$ cat src/rtl/mips_pkg.sv
// mips_pkg: shared widths, ALU opcode codes and forward-select encoding for the MIPS datapath
package mips_pkg;
  localparam int DATA_W = 32;
  localparam int OP_W   = 4;
  localparam int REG_AW = 5;

  typedef enum logic [OP_W-1:0] {
    ALU_ADD = 4'd0,
    ALU_SUB = 4'd1,
    ALU_AND = 4'd2,
    ALU_OR  = 4'd3,
    ALU_XOR = 4'd4,
    ALU_SLT = 4'd5,
    ALU_SLL = 4'd6,
    ALU_SRL = 4'd7,
    ALU_NOR = 4'd8
  } alu_op_e;

  typedef enum logic [1:0] {
    FWD_REG = 2'd0,
    FWD_EXM = 2'd1,
    FWD_MWB = 2'd2
  } fwd_sel_e;
endpackage

$ cat src/rtl/fwd_unit.sv
// fwd_unit: operand forward selects and decode stall detection; ID_EX_FORWARD_EN enables forwarding
module fwd_unit #(
  parameter int REG_AW = 5
) (
  input  logic [REG_AW-1:0] rs_q,
  input  logic [REG_AW-1:0] rt_q,
  input  logic [REG_AW-1:0] id_rs,
  input  logic [REG_AW-1:0] id_rt,
  input  logic              id_alu_src,
  input  logic              id_mem_write,
  input  logic [REG_AW-1:0] ex_rd,
  input  logic              ex_reg_write,
  input  logic              ex_mem_read,
  input  logic              exm_reg_write,
  input  logic [REG_AW-1:0] exm_rd,
  input  logic              mwb_reg_write,
  input  logic [REG_AW-1:0] mwb_rd,
  output mips_pkg::fwd_sel_e sel_a,
  output mips_pkg::fwd_sel_e sel_b,
  output logic              stall
);
  import mips_pkg::*;

  function automatic logic hit(logic we, logic [REG_AW-1:0] rd, logic [REG_AW-1:0] src);
    return we & (rd != '0) & (rd == src);
  endfunction

  logic rt_used, load_use;

  // rt is a real source for register-register ops and for store data
  assign rt_used  = ~id_alu_src | id_mem_write;
  assign load_use = hit(ex_mem_read, ex_rd, id_rs) | (hit(ex_mem_read, ex_rd, id_rt) & rt_used);

`ifdef ID_EX_FORWARD_EN
  logic unused_fwd;

  assign unused_fwd = ex_reg_write;
  assign sel_a = hit(exm_reg_write, exm_rd, rs_q) ? FWD_EXM :
                 hit(mwb_reg_write, mwb_rd, rs_q) ? FWD_MWB : FWD_REG;
  assign sel_b = hit(exm_reg_write, exm_rd, rt_q) ? FWD_EXM :
                 hit(mwb_reg_write, mwb_rd, rt_q) ? FWD_MWB : FWD_REG;
  assign stall = load_use;
`else
  logic unused_fwd;

  assign unused_fwd = ^{rs_q, rt_q, mwb_reg_write, mwb_rd};
  assign sel_a = FWD_REG;
  assign sel_b = FWD_REG;
  assign stall = load_use
               | hit(ex_reg_write, ex_rd, id_rs)   | (hit(ex_reg_write, ex_rd, id_rt) & rt_used)
               | hit(exm_reg_write, exm_rd, id_rs) | (hit(exm_reg_write, exm_rd, id_rt) & rt_used);
`endif
endmodule

$ cat src/rtl/id_ex_stage.sv
// id_ex_stage: ID/EX pipeline register with hazard stall, bubble/flush and operand forwarding (ID_EX_FORWARD_EN)
module id_ex_stage #(
  parameter int DATA_W = 32,
  parameter int OP_W   = 4,
  parameter int REG_AW = 5
) (
  input  logic              clk,
  input  logic              rst_n,
  input  logic [OP_W-1:0]   id_opcode,
  input  logic [DATA_W-1:0] id_rs_data,
  input  logic [DATA_W-1:0] id_rt_data,
  input  logic [DATA_W-1:0] id_imm,
  input  logic [REG_AW-1:0] id_rs,
  input  logic [REG_AW-1:0] id_rt,
  input  logic [REG_AW-1:0] id_rd,
  input  logic              id_alu_src,
  input  logic              id_reg_write,
  input  logic              id_mem_read,
  input  logic              id_mem_write,
  input  logic              flush,
  input  logic              exm_reg_write,
  input  logic [REG_AW-1:0] exm_rd,
  input  logic [DATA_W-1:0] exm_result,
  input  logic              mwb_reg_write,
  input  logic [REG_AW-1:0] mwb_rd,
  input  logic [DATA_W-1:0] mwb_data,
  output logic              stall,
  output logic [OP_W-1:0]   alu_opcode,
  output logic [DATA_W-1:0] alu_a,
  output logic [DATA_W-1:0] alu_b,
  output logic [REG_AW-1:0] ex_rd,
  output logic [DATA_W-1:0] ex_store_data,
  output logic              ex_reg_write,
  output logic              ex_mem_read,
  output logic              ex_mem_write
);
  import mips_pkg::*;

  typedef struct packed {
    logic [OP_W-1:0]   opcode;
    logic [DATA_W-1:0] rs_data;
    logic [DATA_W-1:0] rt_data;
    logic [DATA_W-1:0] imm;
    logic [REG_AW-1:0] rs;
    logic [REG_AW-1:0] rt;
    logic [REG_AW-1:0] rd;
    logic              alu_src;
    logic              reg_write;
    logic              mem_read;
    logic              mem_write;
  } ex_t;

  ex_t               q, d;
  fwd_sel_e          sel_a, sel_b;
  logic [DATA_W-1:0] fwd_a, fwd_b;

  fwd_unit #(.REG_AW(REG_AW)) u_fwd (
    .rs_q          (q.rs),
    .rt_q          (q.rt),
    .id_rs         (id_rs),
    .id_rt         (id_rt),
    .id_alu_src    (id_alu_src),
    .id_mem_write  (id_mem_write),
    .ex_rd         (q.rd),
    .ex_reg_write  (q.reg_write),
    .ex_mem_read   (q.mem_read),
    .exm_reg_write (exm_reg_write),
    .exm_rd        (exm_rd),
    .mwb_reg_write (mwb_reg_write),
    .mwb_rd        (mwb_rd),
    .sel_a         (sel_a),
    .sel_b         (sel_b),
    .stall         (stall)
  );

  // A flush or stall turns the incoming slot into an all-zero bubble
  assign d = (flush | stall) ? '0 :
             ex_t'{id_opcode, id_rs_data, id_rt_data, id_imm, id_rs, id_rt, id_rd,
                   id_alu_src, id_reg_write, id_mem_read, id_mem_write};

  // ID/EX register; reset discards the in-flight instruction immediately
  always_ff @(posedge clk or negedge rst_n)
    if (!rst_n) q <= '0;
    else        q <= d;

  assign fwd_a = (sel_a == FWD_EXM) ? exm_result : (sel_a == FWD_MWB) ? mwb_data : q.rs_data;
  assign fwd_b = (sel_b == FWD_EXM) ? exm_result : (sel_b == FWD_MWB) ? mwb_data : q.rt_data;

  assign alu_opcode    = q.opcode;
  assign alu_a         = fwd_a;
  assign alu_b         = q.alu_src ? q.imm : fwd_b;
  assign ex_store_data = fwd_b;
  assign ex_rd         = q.rd;
  assign ex_reg_write  = q.reg_write;
  assign ex_mem_read   = q.mem_read;
  assign ex_mem_write  = q.mem_write;
endmodule

$ cat config.mk
export PLATFORM = asap7
export DESIGN_NAME = id_ex_stage
export DESIGN_NICKNAME = d
export VERILOG_FILES = /design/src/rtl/mips_pkg.sv /design/src/rtl/fwd_unit.sv /design/src/rtl/id_ex_stage.sv
export SDC_FILE = /design/constraint.sdc
export NUM_CORES = 1
export LEC_CHECK = 0
export BUFFER_PORTS_ARGS = -buffer_cell BUFx2_ASAP7_75t_R
export CAP_MARGIN = 20
export CORE_AREA = 1 1 15.9 16.1
export CORNER = TC
export DETAILED_ROUTE_END_ITERATION = 16
export DIE_AREA = 0 0 16.9 17.1
export PLACE_DENSITY = 0.79
export SKIP_CTS_REPAIR_TIMING = 1
export SYNTH_ARGS = -nofsm -noshare
export SYNTH_HDL_FRONTEND = slang
export SYNTH_HIERARCHICAL = 1
export SYNTH_MINIMUM_KEEP_SIZE = 0
export SYNTH_SLANG_ARGS = --single-unit
$ cat constraint.sdc
# times in ps, capacitances in fF
create_clock -name clk -period 425 [get_ports clk]
set_clock_uncertainty 10 [all_clocks]
set_input_delay 42.5 -clock clk [delete_from_list [all_inputs] [get_ports clk]]
set_output_delay 42.5 -clock clk [all_outputs]
set_load 1 [all_outputs]
Word level (Yosys, flattened, before mapping)
Index checks and enable logic that the tools add are counted.
Operators by class
  eq/ne operators: 4
  multiplexer cells: 2
  bitwise logic cells: 20
  reduce and logical (&&, ||, !) cells: 2
Operator list (count)
  $mux W119: 1
  $mux W32: 1
  $eq A5 B5 Y1: 4
  $and A1 B1 Y1: 12
  $reduce_bool A5 Y1: 2
  $or A1 B1 Y1: 7
  $not A1 Y1: 1
Storage, ports and cells
  register bits after elaboration: 109
  bits of input ports: 198
  logic and storage cells: 37

Depth between registers and ports, before layout
Gate-level depths: netlist (run 1).
  word-level depth: 11
  depth in mapped cells: 9
  gate-level depth less buffers: 7

Cells and area by module
Netlist (run 1), hierarchy kept.
Modules (own cells, without submodules)
  id_ex_stage: times used 1, cells an instance 754, area an instance 103.766 sq um, sequential area each 45.111 sq um
  fwd_unit: times used 1, cells an instance 38, area an instance 4.884 sq um, sequential area each 0.000 sq um

Least setup slack after synthesis (run 1)
Ideal clock, no wire load.
  path kind: register -> register
  start: register q, in the netlist ex_rd[3]
  end: register q, in the netlist ex_rd[4]
  arrival: 289.7 ps
  setup slack: 106.5 ps
  stages on the path, launching flop included: 10
  period minus slack after synthesis: 318.5 ps
  cells stage by stage: DFFASRHQNx1 INVx1 XNOR2x2 AND5x1 AO21x1 AO32x2 NOR2x1 BUFx2 BUFx2 AND2x2
RTL lines
  start: declaration: RTL line id_ex_stage.sv:53  | ex_t q, d;
  start signal: assignment: RTL line id_ex_stage.sv:83  | if (!rst_n) q <= '0;
  start signal: assignment: RTL line id_ex_stage.sv:84  | else q <= d;

==> results of run 1 <==
-- layout make-up --
class / instances / area [sq um]
fill: 1180 / 75.3
multi-input combinational: 528 / 53.4
clock inverter: 3 / 0.262
inverter: 49 / 2.22
sequential: 109 / 41.3
tap: 110 / 3.21
timing repair buffer: 527 / 38.7
tie: 113 / 4.94
clock buffer: 13 / 1.21
-- metal layers --
layer  global-route usage (%)  wire (microns)  vias to the layer above
M1                          -               -                     3577
M2                       23.6             940                     5009
M3                       22.5            1500                      785
M4                       5.49             435                      178
M5                       4.77             173                        0
M6                          0               0                        0
M7                          0               0                        -
-- critical path: cells and delay by family, from the launching register on --
family | cells | cell delay, ps
XOR/XNOR | 1 | 40
AO/OA/AOI/OAI | 2 | 58
AND/OR/NAND/NOR | 3 | 83
flip-flops | 1 | 60
buffers and inverters | 2 | 68
-- worst max path at each step --
stage,from,to,slack (ps),depth (start not counted)
floorplan,ex_rd[3]$_DFF_PN0_,q[100]$_DFF_PN0_,107,9
global placement,ex_rd[3]$_DFF_PN0_,q[67]$_DFF_PN0_,79,8
detailed placement,ex_rd[3]$_DFF_PN0_,q[31]$_DFF_PN0_,79,8
CTS,q[3]$_DFF_PN0_,alu_b[9],54,4
global route,q[3]$_DFF_PN0_,alu_b[9],41,4
finish,ex_rd[3]$_DFF_PN0_,q[101]$_DFF_PN0_,52,8
-- state kept, by name (all words and copies together) (netlist names) --
| name | count |
|---|---|
| ex_mem_write | 1 |
| ex_reg_write | 1 |
| alu_opcode | 4 |
| q | 97 |
| ex_mem_read | 1 |
| ex_rd | 5 |
-- metrics by stage --
stage | util [%] | hold slack (ps) | power (W)
after floorplan | - | 11.3 | 0.000430
after global placement | 57.9 | 56.0 | 0.000503
after detailed placement | 57.9 | 56.2 | 0.000505
after CTS | 58.5 | -24.4 | 0.000652
after global routing | 65.9 | 7.03 | 0.000717
final | 65.9 | 10.5 | 0.000694
-- power groups by stage --
| stage | sequential [W] | combinational [W] | clock (W) |
|---|---|---|---|
| 2_1_floorplan | 0.000249 | 0.000181 | 0 |
| 3_3_place_gp | 0.000249 | 0.000254 | 0 |
| 3_5_place_dp | 0.000250 | 0.000255 | 0 |
| 4_1_cts | 0.000243 | 0.000256 | 0.000153 |
| 5_1_grt | 0.000244 | 0.000311 | 0.000162 |
| 6_report | 0.000243 | 0.000299 | 0.000152 |
==> summary.txt, run 1 <==
Run status
  • Outcome: finished clean

Global route
  • Largest net degree at the start of global routing: 87
  • Vias in the first global route: 7972
  • All-Layer GR Usage: about 11%
  • First-pass GRT wire length: between 4000 and 5000 microns
  • Grt ovf: 0

Routing
  • Via count: 9549
  • DRC: 0
  • Vias per cell: ~6.6
  • WL final: 3050 microns
  • Pre-antenna DRT Iters: 4
  • WL/cell: 2.10 microns
  • Antenna Nets Post-Route: 0
  • Starting DRC count in detailed routing: 189

Synth
  • YS warnings: 33
  • Synth Cell Area: approximately 100 sq um
  • Post-Syn Instances: 762
  • Syn Area/Cell: 0.136 sq um

Timing
  • Final WS setup: 51.6 ps
  • Period minus WS final: about 370 ps
  • Final Max Slew Viols: 0
  • Rel. slew slack: 12.3%
  • Post-Route Setup TNS: 0 ps
  • Final period util: 87.8%
  • Final setup vio count: 0
  • Fmax: 2680 MHz
  • Worst slew pin tran: 281 ps
  • Setup repair after global routing missed its margin: false
  • Final Hold Fails: 0

Worst setup path
  • Highest-delay cell along the critical path: DFFASRHQNx1
  • Reg2reg start: ex_rd[3]$_DFF_PN0_
  • Reg-to-reg slack, setup: a little over 50 ps
  • Worst Setup Path Type: reg2reg
  • Slowest Stage Delay on Critical Path: 60 ps
  • Startpoint Class: register
  • Worst R2R Path Depth: 8
  • WP data arrival: 413 ps
  • Crit-path cells: INVx1, XNOR2x2, AND5x1, AO21x1, AO32x2, NOR2x1, BUFx6f, AND2x2
  • CP max FO: 86
  • Crit end category: register
  • Reg-to-reg critical path endpoint: q[101]$_DFF_PN0_
  • Required time of the critical path: 465 ps

Hold path
  • Hold crit path type: in2reg
  • Hold path depth: 4
  • Hold Crit Start: id_imm[19]
  • Worst hold endpoint: q[38]$_DFF_PN0_

Place
  • Dpl cells: 1215
  • Final GP Congestion: 0.571
  • Pre-CTS WS: 78.8 ps
  • Post-Place Cell Area: between 100 and 150 sq um
  • Detail Placement HPWL: 2000 microns
  • Port Buffer Count: 300

Pwr
  • Gate power share: 43.0%
  • Sequential Power Share: 35.0%
  • Internal power: 0.000454 W
  • P_sw: between 0.0002 and 0.00025 W
  • Clock share of power: 21.9%
  • IR drop worst, VDD: about 0.0019 V
  • Switching part of the total: 34.5%
  • PwrDens: 4780 nW/um^2
  • Leakage: 102 nW

Floorplanning
  • Core Area: 221 sq um
  • Die Ht: 17.1 microns
  • Initial Util: 47.0%
  • # IOs: 307
  • Die W: 16.9 microns
  • Site row count: 55
  • Die Footprint: 289 sq um

Clock network
  • Total CTS buffers: 9
  • Clock sinks: 109
  • CTS H-Tree Depth: 3
  • Clk slew on worst S/H paths: 34 ps
  • Clk Latency, worst-skew pair: 68 ps
  • CTS tree: built
  • CTS root buf: BUFx4
  • Clock Path Buffers: 2

Layout
  • Final instance area: 145 sq um
  • Final nets: 1535
  • Share of cells above drive strength 1: between 60% and 70%
  • Commonest non-fill, non-tap cell in the layout: BUFx2
  • Layout area overhead: 40.2%
  • ANT cells: 0
  • Commonest non-fill, non-tap cells in the layout: 524 x BUFx2, 141 x AND2x2, 130 x NAND2x1
  • Finished Layout Cells: 1452

Job
  • Max-Cap Viols: 0
Power figures use the tool's default switching activity.
==> inputs of run 2 (changes only) <==
Settings changed: CORE_AREA 1 1 15.9 16.1 to 1 1 15.6 15.8, DIE_AREA 0 0 16.9 17.1 to 0 0 16.6 16.8, PLACE_DENSITY 0.79 to 0.82.
==> summary.txt, run 2 (synthesis results as in run 1) <==
Worst setup path
  • Crit end category: register
  • CP max FO: 77 (-10%)
  • Worst Setup Path Type: reg2reg
  • Worst R2R Path Depth: 8 (unchanged)
  • WP data arrival: 423 ps (+10 ps)
  • Slowest Stage Delay on Critical Path: 63 ps (+4 ps)
  • Highest-delay cell along the critical path: DFFASRHQNx1
  • Required time of the critical path: 464 ps (about the same)
  • Startpoint Class: register
  • Crit-path cells: INVx1, XNOR2x2, AND5x1, AO21x1, AO32x2, NOR2x1, BUFx6f, AND2x2

Pwr
  • IR drop worst, VDD: 0.00185 V (-1.8%)
  • Sequential Power Share: 34.0% (-1.0 points)
  • Gate power share: 41.8% (-1.2 points)
  • Switching part of the total: 33.8% (-0.75 points)
  • Internal power: 0.000473 W (+4.2%)
  • Clock share of power: 24.2% (+2.3 points)
  • Leakage: 102 nW (+0.54%)
  • PwrDens: 4910 nW/um^2 (+2.8%)
  • P_sw: 0.000242 W (+0.78%)

Routing
  • WL final: 3070 microns (+0.82%)
  • Max Used Layer: M5
  • Via count: 9624 (+0.79%)
  • Starting DRC count in detailed routing: 220 (+16%)
  • Vias per cell: 6.64 (+0.92%)
  • Antenna Nets Post-Route: 0 (unchanged)
  • DRC: 0 (unchanged)
  • M4 WL: 449 microns (+3.2%)
  • M2 wire length: 879 microns (-6.5%)
  • M3 WL post-DR: 1570 microns (+5.2%)
  • Pre-antenna DRT Iters: 4 (unchanged)
  • WL/cell: 2.12 microns (+0.96%)

Clock network
  • Clock sinks: 109 (unchanged)
  • Total CTS buffers: 9 (unchanged)
  • Clk Latency, worst-skew pair: 69 ps (about the same)
  • Clk slew on worst S/H paths: 33 ps (about the same)
  • Clock Path Buffers: 2 (unchanged)
  • CTS root buf: BUFx4
  • CTS H-Tree Depth: 3 (unchanged)
  • CTS tree: built

Global route
  • First-pass GRT wire length: 4160 microns (-0.38%)
  • Vias in the first global route: 8055 (+1.0%)
  • Largest net degree at the start of global routing: 78 (-10%)
  • Grt ovf: 0 (unchanged)
  • All-Layer GR Usage: 11.8% (+0.41 points)

Timing
  • Final setup vio count: 0 (unchanged)
  • Final Hold Fails: 0 (unchanged)
  • Period minus WS final: 384 ps (+10.2 ps)
  • Post-Route Setup TNS: 0 ps (unchanged)
  • Fmax: 2610 MHz (-2.7%)
  • Worst slew pin tran: 269 ps (-11.4 ps)
  • Rel. slew slack: 15.8% (+3.6 points)
  • Final period util: 90.2% (+2.4 points)
  • Setup repair after global routing missed its margin: false
  • Smallest hold slack: 11.1 ps (+0.658 ps)
  • Final Max Slew Viols: 0 (unchanged)

Place
  • Detail Placement HPWL: 1960 microns (-1.7%)
  • Final GP Congestion: 0.553 (-3.2%)
  • Port Buffer Count: 300 (unchanged)

Layout
  • Layout area overhead: 40.5%
  • Register with the most flip-flops: q
  • Register area: 41.3 sq um (unchanged)
  • Fillers: 1038 (-12%)
  • Util after Layout: 68.7% (+2.8 points)
  • Commonest non-fill, non-tap cells in the layout: 520 x BUFx2, 141 x AND2x2, 130 x NAND2x1
  • Max reg flops: 97 (unchanged)
  • Commonest non-fill, non-tap cell in the layout: BUFx2
  • Final nets: 1535 (unchanged)
  • Share of cells above drive strength 1: 66.6% (unchanged)
  • Multi-input gate area: 53.4 sq um (unchanged)
  • ANT cells: 0 (unchanged)

Hold path
  • Hold crit path type: in2reg
  • Hold path depth: 4 (unchanged)

Job
  • Max-Cap Viols: 0 (unchanged)

Floorplanning
  • Die Ht: 16.8 microns (-1.8%)
  • Initial Util: 48.9% (+1.9 points)
  • Die W: 16.6 microns (-1.8%)
  • # IOs: 307 (unchanged)
  • Site row count: 54 (-1.8%)
  • Core Area: 212 sq um (-4.0%)
  • Die Footprint: 279 sq um (-3.5%)

Run status
  • Outcome: finished clean
## run 2: per-layer routing
metal | up-vias | track usage (%)
M2 | 5035 | 23.3
M4 | 189 | 5.62
M7 | - | 0
M5 | 0 | 5.15
M6 | 0 | 0
M1 | 3577 | -
M3 | 823 | 24.1
## run 2: layout make-up
| type | instances | share of cell area [%] |
|---|---|---|
| multi-input combinational | 528 | 36.7 |
| sequential | 109 | 28.4 |
| timing repair buffer | 527 | 26.6 |
| tie | 113 | 3.40 |
| tap | 108 | 2.16 |
| inverter | 49 | 1.52 |
| clock buffer | 12 | 1.03 |
| clock inverter | 4 | 0.231 |
## run 2: stage by stage
stage | setup WS (ps) | instance area [sq um] | total power, W | instances
after global routing | 38.4 | 145 | 0.000737 | 1450
after global placement | 87.7 | 128 | 0.000503 | 1213
after CTS | 74.3 | 129 | 0.000672 | 1229
after detailed placement | 85.6 | 128 | 0.000505 | 1213
final | 41.4 | 145 | 0.000715 | 1450
after floorplan | 107 | 108 | 0.000430 | 873
## run 2: path summary, 6_finish.rpt
path | endpoint | slack, ps | startpoint
worst max-delay path | q[114]$_DFF_PN0_ | 41 | ex_rd[1]$_DFF_PN0_
worst min-delay path | ex_rd[3]$_DFF_PN0_ | 11 | id_rd[3]
worst max register to register | q[114]$_DFF_PN0_ | 41 | ex_rd[1]$_DFF_PN0_
worst min register to register | q[78]$_DFF_PN0_ | 158 | ex_mem_read$_DFF_PN0_
max in group asynchronous | q[96]$_DFF_PN0_ | 336 | rst_n
min in group asynchronous | q[54]$_DFF_PN0_ | 11 | rst_n
## run 2: critical path, delay by kind of cell, from the launching register on
| family | cells | cell delay, ps |
|---|---|---|
| AO/OA/AOI/OAI | 2 | 58 |
| XOR/XNOR | 1 | 40 |
| buffers and inverters | 2 | 61 |
| flip-flops | 1 | 63 |
| AND/OR/NAND/NOR | 3 | 83 |
## run 2: power groups by stage
stage / clock [W] / combinational [W] / sequential, W
after global routing: 0.000182 / 0.000311 / 0.000244
after global placement: 0 / 0.000253 / 0.000249
after CTS: 0.000174 / 0.000255 / 0.000243
after detailed placement: 0 / 0.000255 / 0.000250
final: 0.000173 / 0.000299 / 0.000243
after floorplan: 0 / 0.000181 / 0.000249
==> inputs of run 3 (changes only) <==
Settings changed: CORE_AREA 1 1 15.6 15.8 to 1 1 14 14.2, DIE_AREA 0 0 16.6 16.8 to 0 0 15 15.2, PLACE_DENSITY 0.82 to 0.81, SYNTH_HIERARCHICAL 1 to default, SYNTH_MINIMUM_KEEP_SIZE 0 to default.
==> summary.txt, run 3 <==
Run status
  • Outcome: complete, but fails checks
  • Failing checks: hold timing

Layout
  • Commonest non-fill, non-tap cells in the layout: 417 x BUFx2, 112 x INVx1, 109 x DFFASRHQNx1, 109 x TIEHIx1, 100 x AND4x2
  • Max reg flops: 97 (unchanged)
  • Commonest non-fill, non-tap cell in the layout: BUFx2
  • Final nets: 1175 (-23%)
  • Util after Layout: 65.7% (-3.0 points)
  • Layout area overhead: 40.4% (about the same)
  • Register with the most flip-flops: q
  • ANT cells: 0 (unchanged)
  • Share of cells above drive strength 1: 61.0% (-5.6 points)
  • Finished Layout Cells: 1078 (-26%)

Routing
  • M3 WL post-DR: 1000 microns (-36%)
  • M4 WL: 299 microns (-33%)
  • Antenna Nets Post-Route: 0 (unchanged)
  • WL final: 1980 microns (-35%)
  • WL/cell: 1.84 microns (-13%)
  • M2 wire length: 562 microns (-36%)
  • Vias per cell: 5.93 (-11%)
  • Via count: 6391 (-34%)
  • Pre-antenna DRT Iters: 4 (unchanged)
  • Starting DRC count in detailed routing: 196 (-11%)
  • DRC: 0 (unchanged)

Place
  • Dpl cells: 881 (-27%)
  • Detail Placement HPWL: 1270 microns (-35%)
  • Port Buffer Count: 236 (-21%)
  • Final GP Congestion: 0.569 (+3.0%)

Global route
  • First-pass GRT wire length: 2650 microns (-36%)
  • Vias in the first global route: 5348 (-34%)
  • Largest net degree at the start of global routing: 94 (+21%)
  • All-Layer GR Usage: 9.07% (-2.8 points)
  • Grt ovf: 0 (unchanged)

Clock network
  • Clk slew on worst S/H paths: 30 ps (-3 ps)
  • Clk Latency, worst-skew pair: 67 ps (-2 ps)
  • CTS root buf: BUFx4
  • CTS H-Tree Depth: 3 (unchanged)
  • Total CTS buffers: 9 (unchanged)
  • Clock Path Buffers: 2 (unchanged)
  • CTS tree: built
  • Clock sinks: 109 (unchanged)

Synth
  • Yosys cell types: 20
  • Area contributors post-synth: DFFASRHQNx1 53%, AND4x2 15%, BUFx2 9.6%
  • YS warnings: 1 (-97%)
  • Synth top area share: 52.5%
  • Ys flop type: DFFASRHQNx1
  • Synthesis-stage register bit count: approximately 110
  • Post-Syn Instances: 543 (-29%)
  • Syn Area/Cell: 0.145 sq um (+6.6%)
  • Sequential share of the synthesized area: 52.5%
  • Post-synth ARST share: 100%
  • Top-count cell post-synth: INVx1
  • Largest area contributor in the netlist: DFFASRHQNx1
  • Synth Cell Area: 78.6 sq um (-24%)
  • Post-synth top cells: 113 x INVx1, 109 x DFFASRHQNx1, 104 x BUFx2, 100 x AND4x2

Floorplanning
  • # IOs: 307 (unchanged)
  • Die W: 15 microns (-9.6%)
  • Site row count: 48 (-11%)
  • Die Ht: 15.2 microns (-9.5%)
  • Die Footprint: 228 sq um (-18%)
  • Initial Util: 46.8% (-2.1 points)
  • Core Area: 168 sq um (-21%)

Timing
  • Final period util: 89.2% (-1.1 points)
  • Final Max Slew Viols: 0 (unchanged)
  • Post-Route Setup TNS: 0 ps (unchanged)
  • Setup repair after global routing missed its margin: false
  • Final Hold Fails: 41 (+41)
  • Smallest hold slack: -22.7 ps (-33.8 ps)
  • Worst slew pin tran: 219 ps (-50.5 ps)
  • Period minus WS final: 379 ps (-4.62 ps)
  • Rel. slew slack: 31.6% (+16 points)
  • Final setup vio count: 0 (unchanged)
  • Fmax: 2640 MHz (+1.2%)

Hold path
  • Hold crit path type: in2reg

Worst setup path
  • Highest-delay cell along the critical path: DFFASRHQNx1
  • Crit end category: primary output
  • CP max FO: 4 (-95%)
  • Crit-path cells: XNOR2x1, AO21x1, OR5x1, AO221x2, NAND2x1, BUFx2
  • Required time of the critical path: 373 ps (-92 ps)
  • Worst Setup Path Type: reg2out
  • Number of buffers and inverters on the critical path: 1 (-1)
  • Startpoint Class: register
  • Worst path top cell family by delay: flip-flops
  • WP data arrival: 326 ps (-96 ps)
  • Slowest Stage Delay on Critical Path: 79 ps (+16 ps)

Pwr
  • Leakage: 74.5 nW (-27%)
  • IR drop worst, VDD: 0.00181 V (-2.2%)
  • PwrDens: 5160 nW/um^2 (+5.0%)

Job
  • Max-Cap Viols: 0 (unchanged)
==> run 3: final timing paths <==
path	start	endpoint	slack [ps]	cells after the start
max in group asynchronous	rst_n	q[55]$_DFF_PN0_	291	2
worst max register to register	ex_rd[3]$_DFF_PN0_	q[44]$_DFF_PN0_	81	6
worst min register to register	ex_mem_read$_DFF_PN0_	alu_opcode[2]$_DFF_PN0_	129	3
min in group asynchronous	rst_n	q[89]$_DFF_PN0_	-19	1
worst max-delay path	ex_rd[3]$_DFF_PN0_	stall	46	6
worst min-delay path	id_rt_data[17]	q[68]$_DFF_PN0_	-23	2
==> run 3: per-stage QoR <==
step / hold WS, ps / area (sq um) / power, W / setup WS (ps)
after floorplan: 11.3 / 83.4 / 0.000343 / 124
after global placement: 52.1 / 95.6 / 0.000387 / 92.8
after detailed placement: 52.4 / 95.6 / 0.000389 / 94.8
after CTS: -26.7 / 97.2 / 0.000541 / 42.8
after global routing: -27.7 / 110 / 0.000588 / 30.5
final: -22.7 / 110 / 0.000569 / 46.1
==> run 3: area by class of cell <==
class	count	area, sq um
fill	783	57.6
sequential	109	41.3
timing repair buffer	430	31.8
multi-input combinational	205	23.2
inverter	113	4.97
tie	109	4.77
tap	96	2.80
clock buffer	11	1.17
clock inverter	5	0.423
==> run 3: power by group <==
part | switching [W] | internal (W) | leakage, nW | total [W]
combinational | 0.0000721 | 0.0000989 | 55.1 | 0.000171
sequential | 0.0000103 | 0.000231 | 17.5 | 0.000241
clock | 0.000103 | 0.0000544 | 1.87 | 0.000157
==> run 3: kinds of logic after synthesis <==
logic type	count (synthesis)	share of synthesized area [%]
AND/OR/NAND/NOR	149	20.6
flip-flops	109	52.5
XOR/XNOR	17	3.49
buffers and inverters	228	18.0
other	1	0.0556
AO/OA/AOI/OAI	39	5.32
==> run 3: metal layers <==
layer,GRT usage [%],vias up,part of all wire (%)
M4,5.53,145,15
M6,0,0,0
M7,0,-,0
M5,4.37,0,6.0
M1,-,2441,-
M2,17.5,3253,28
M3,17.5,552,50
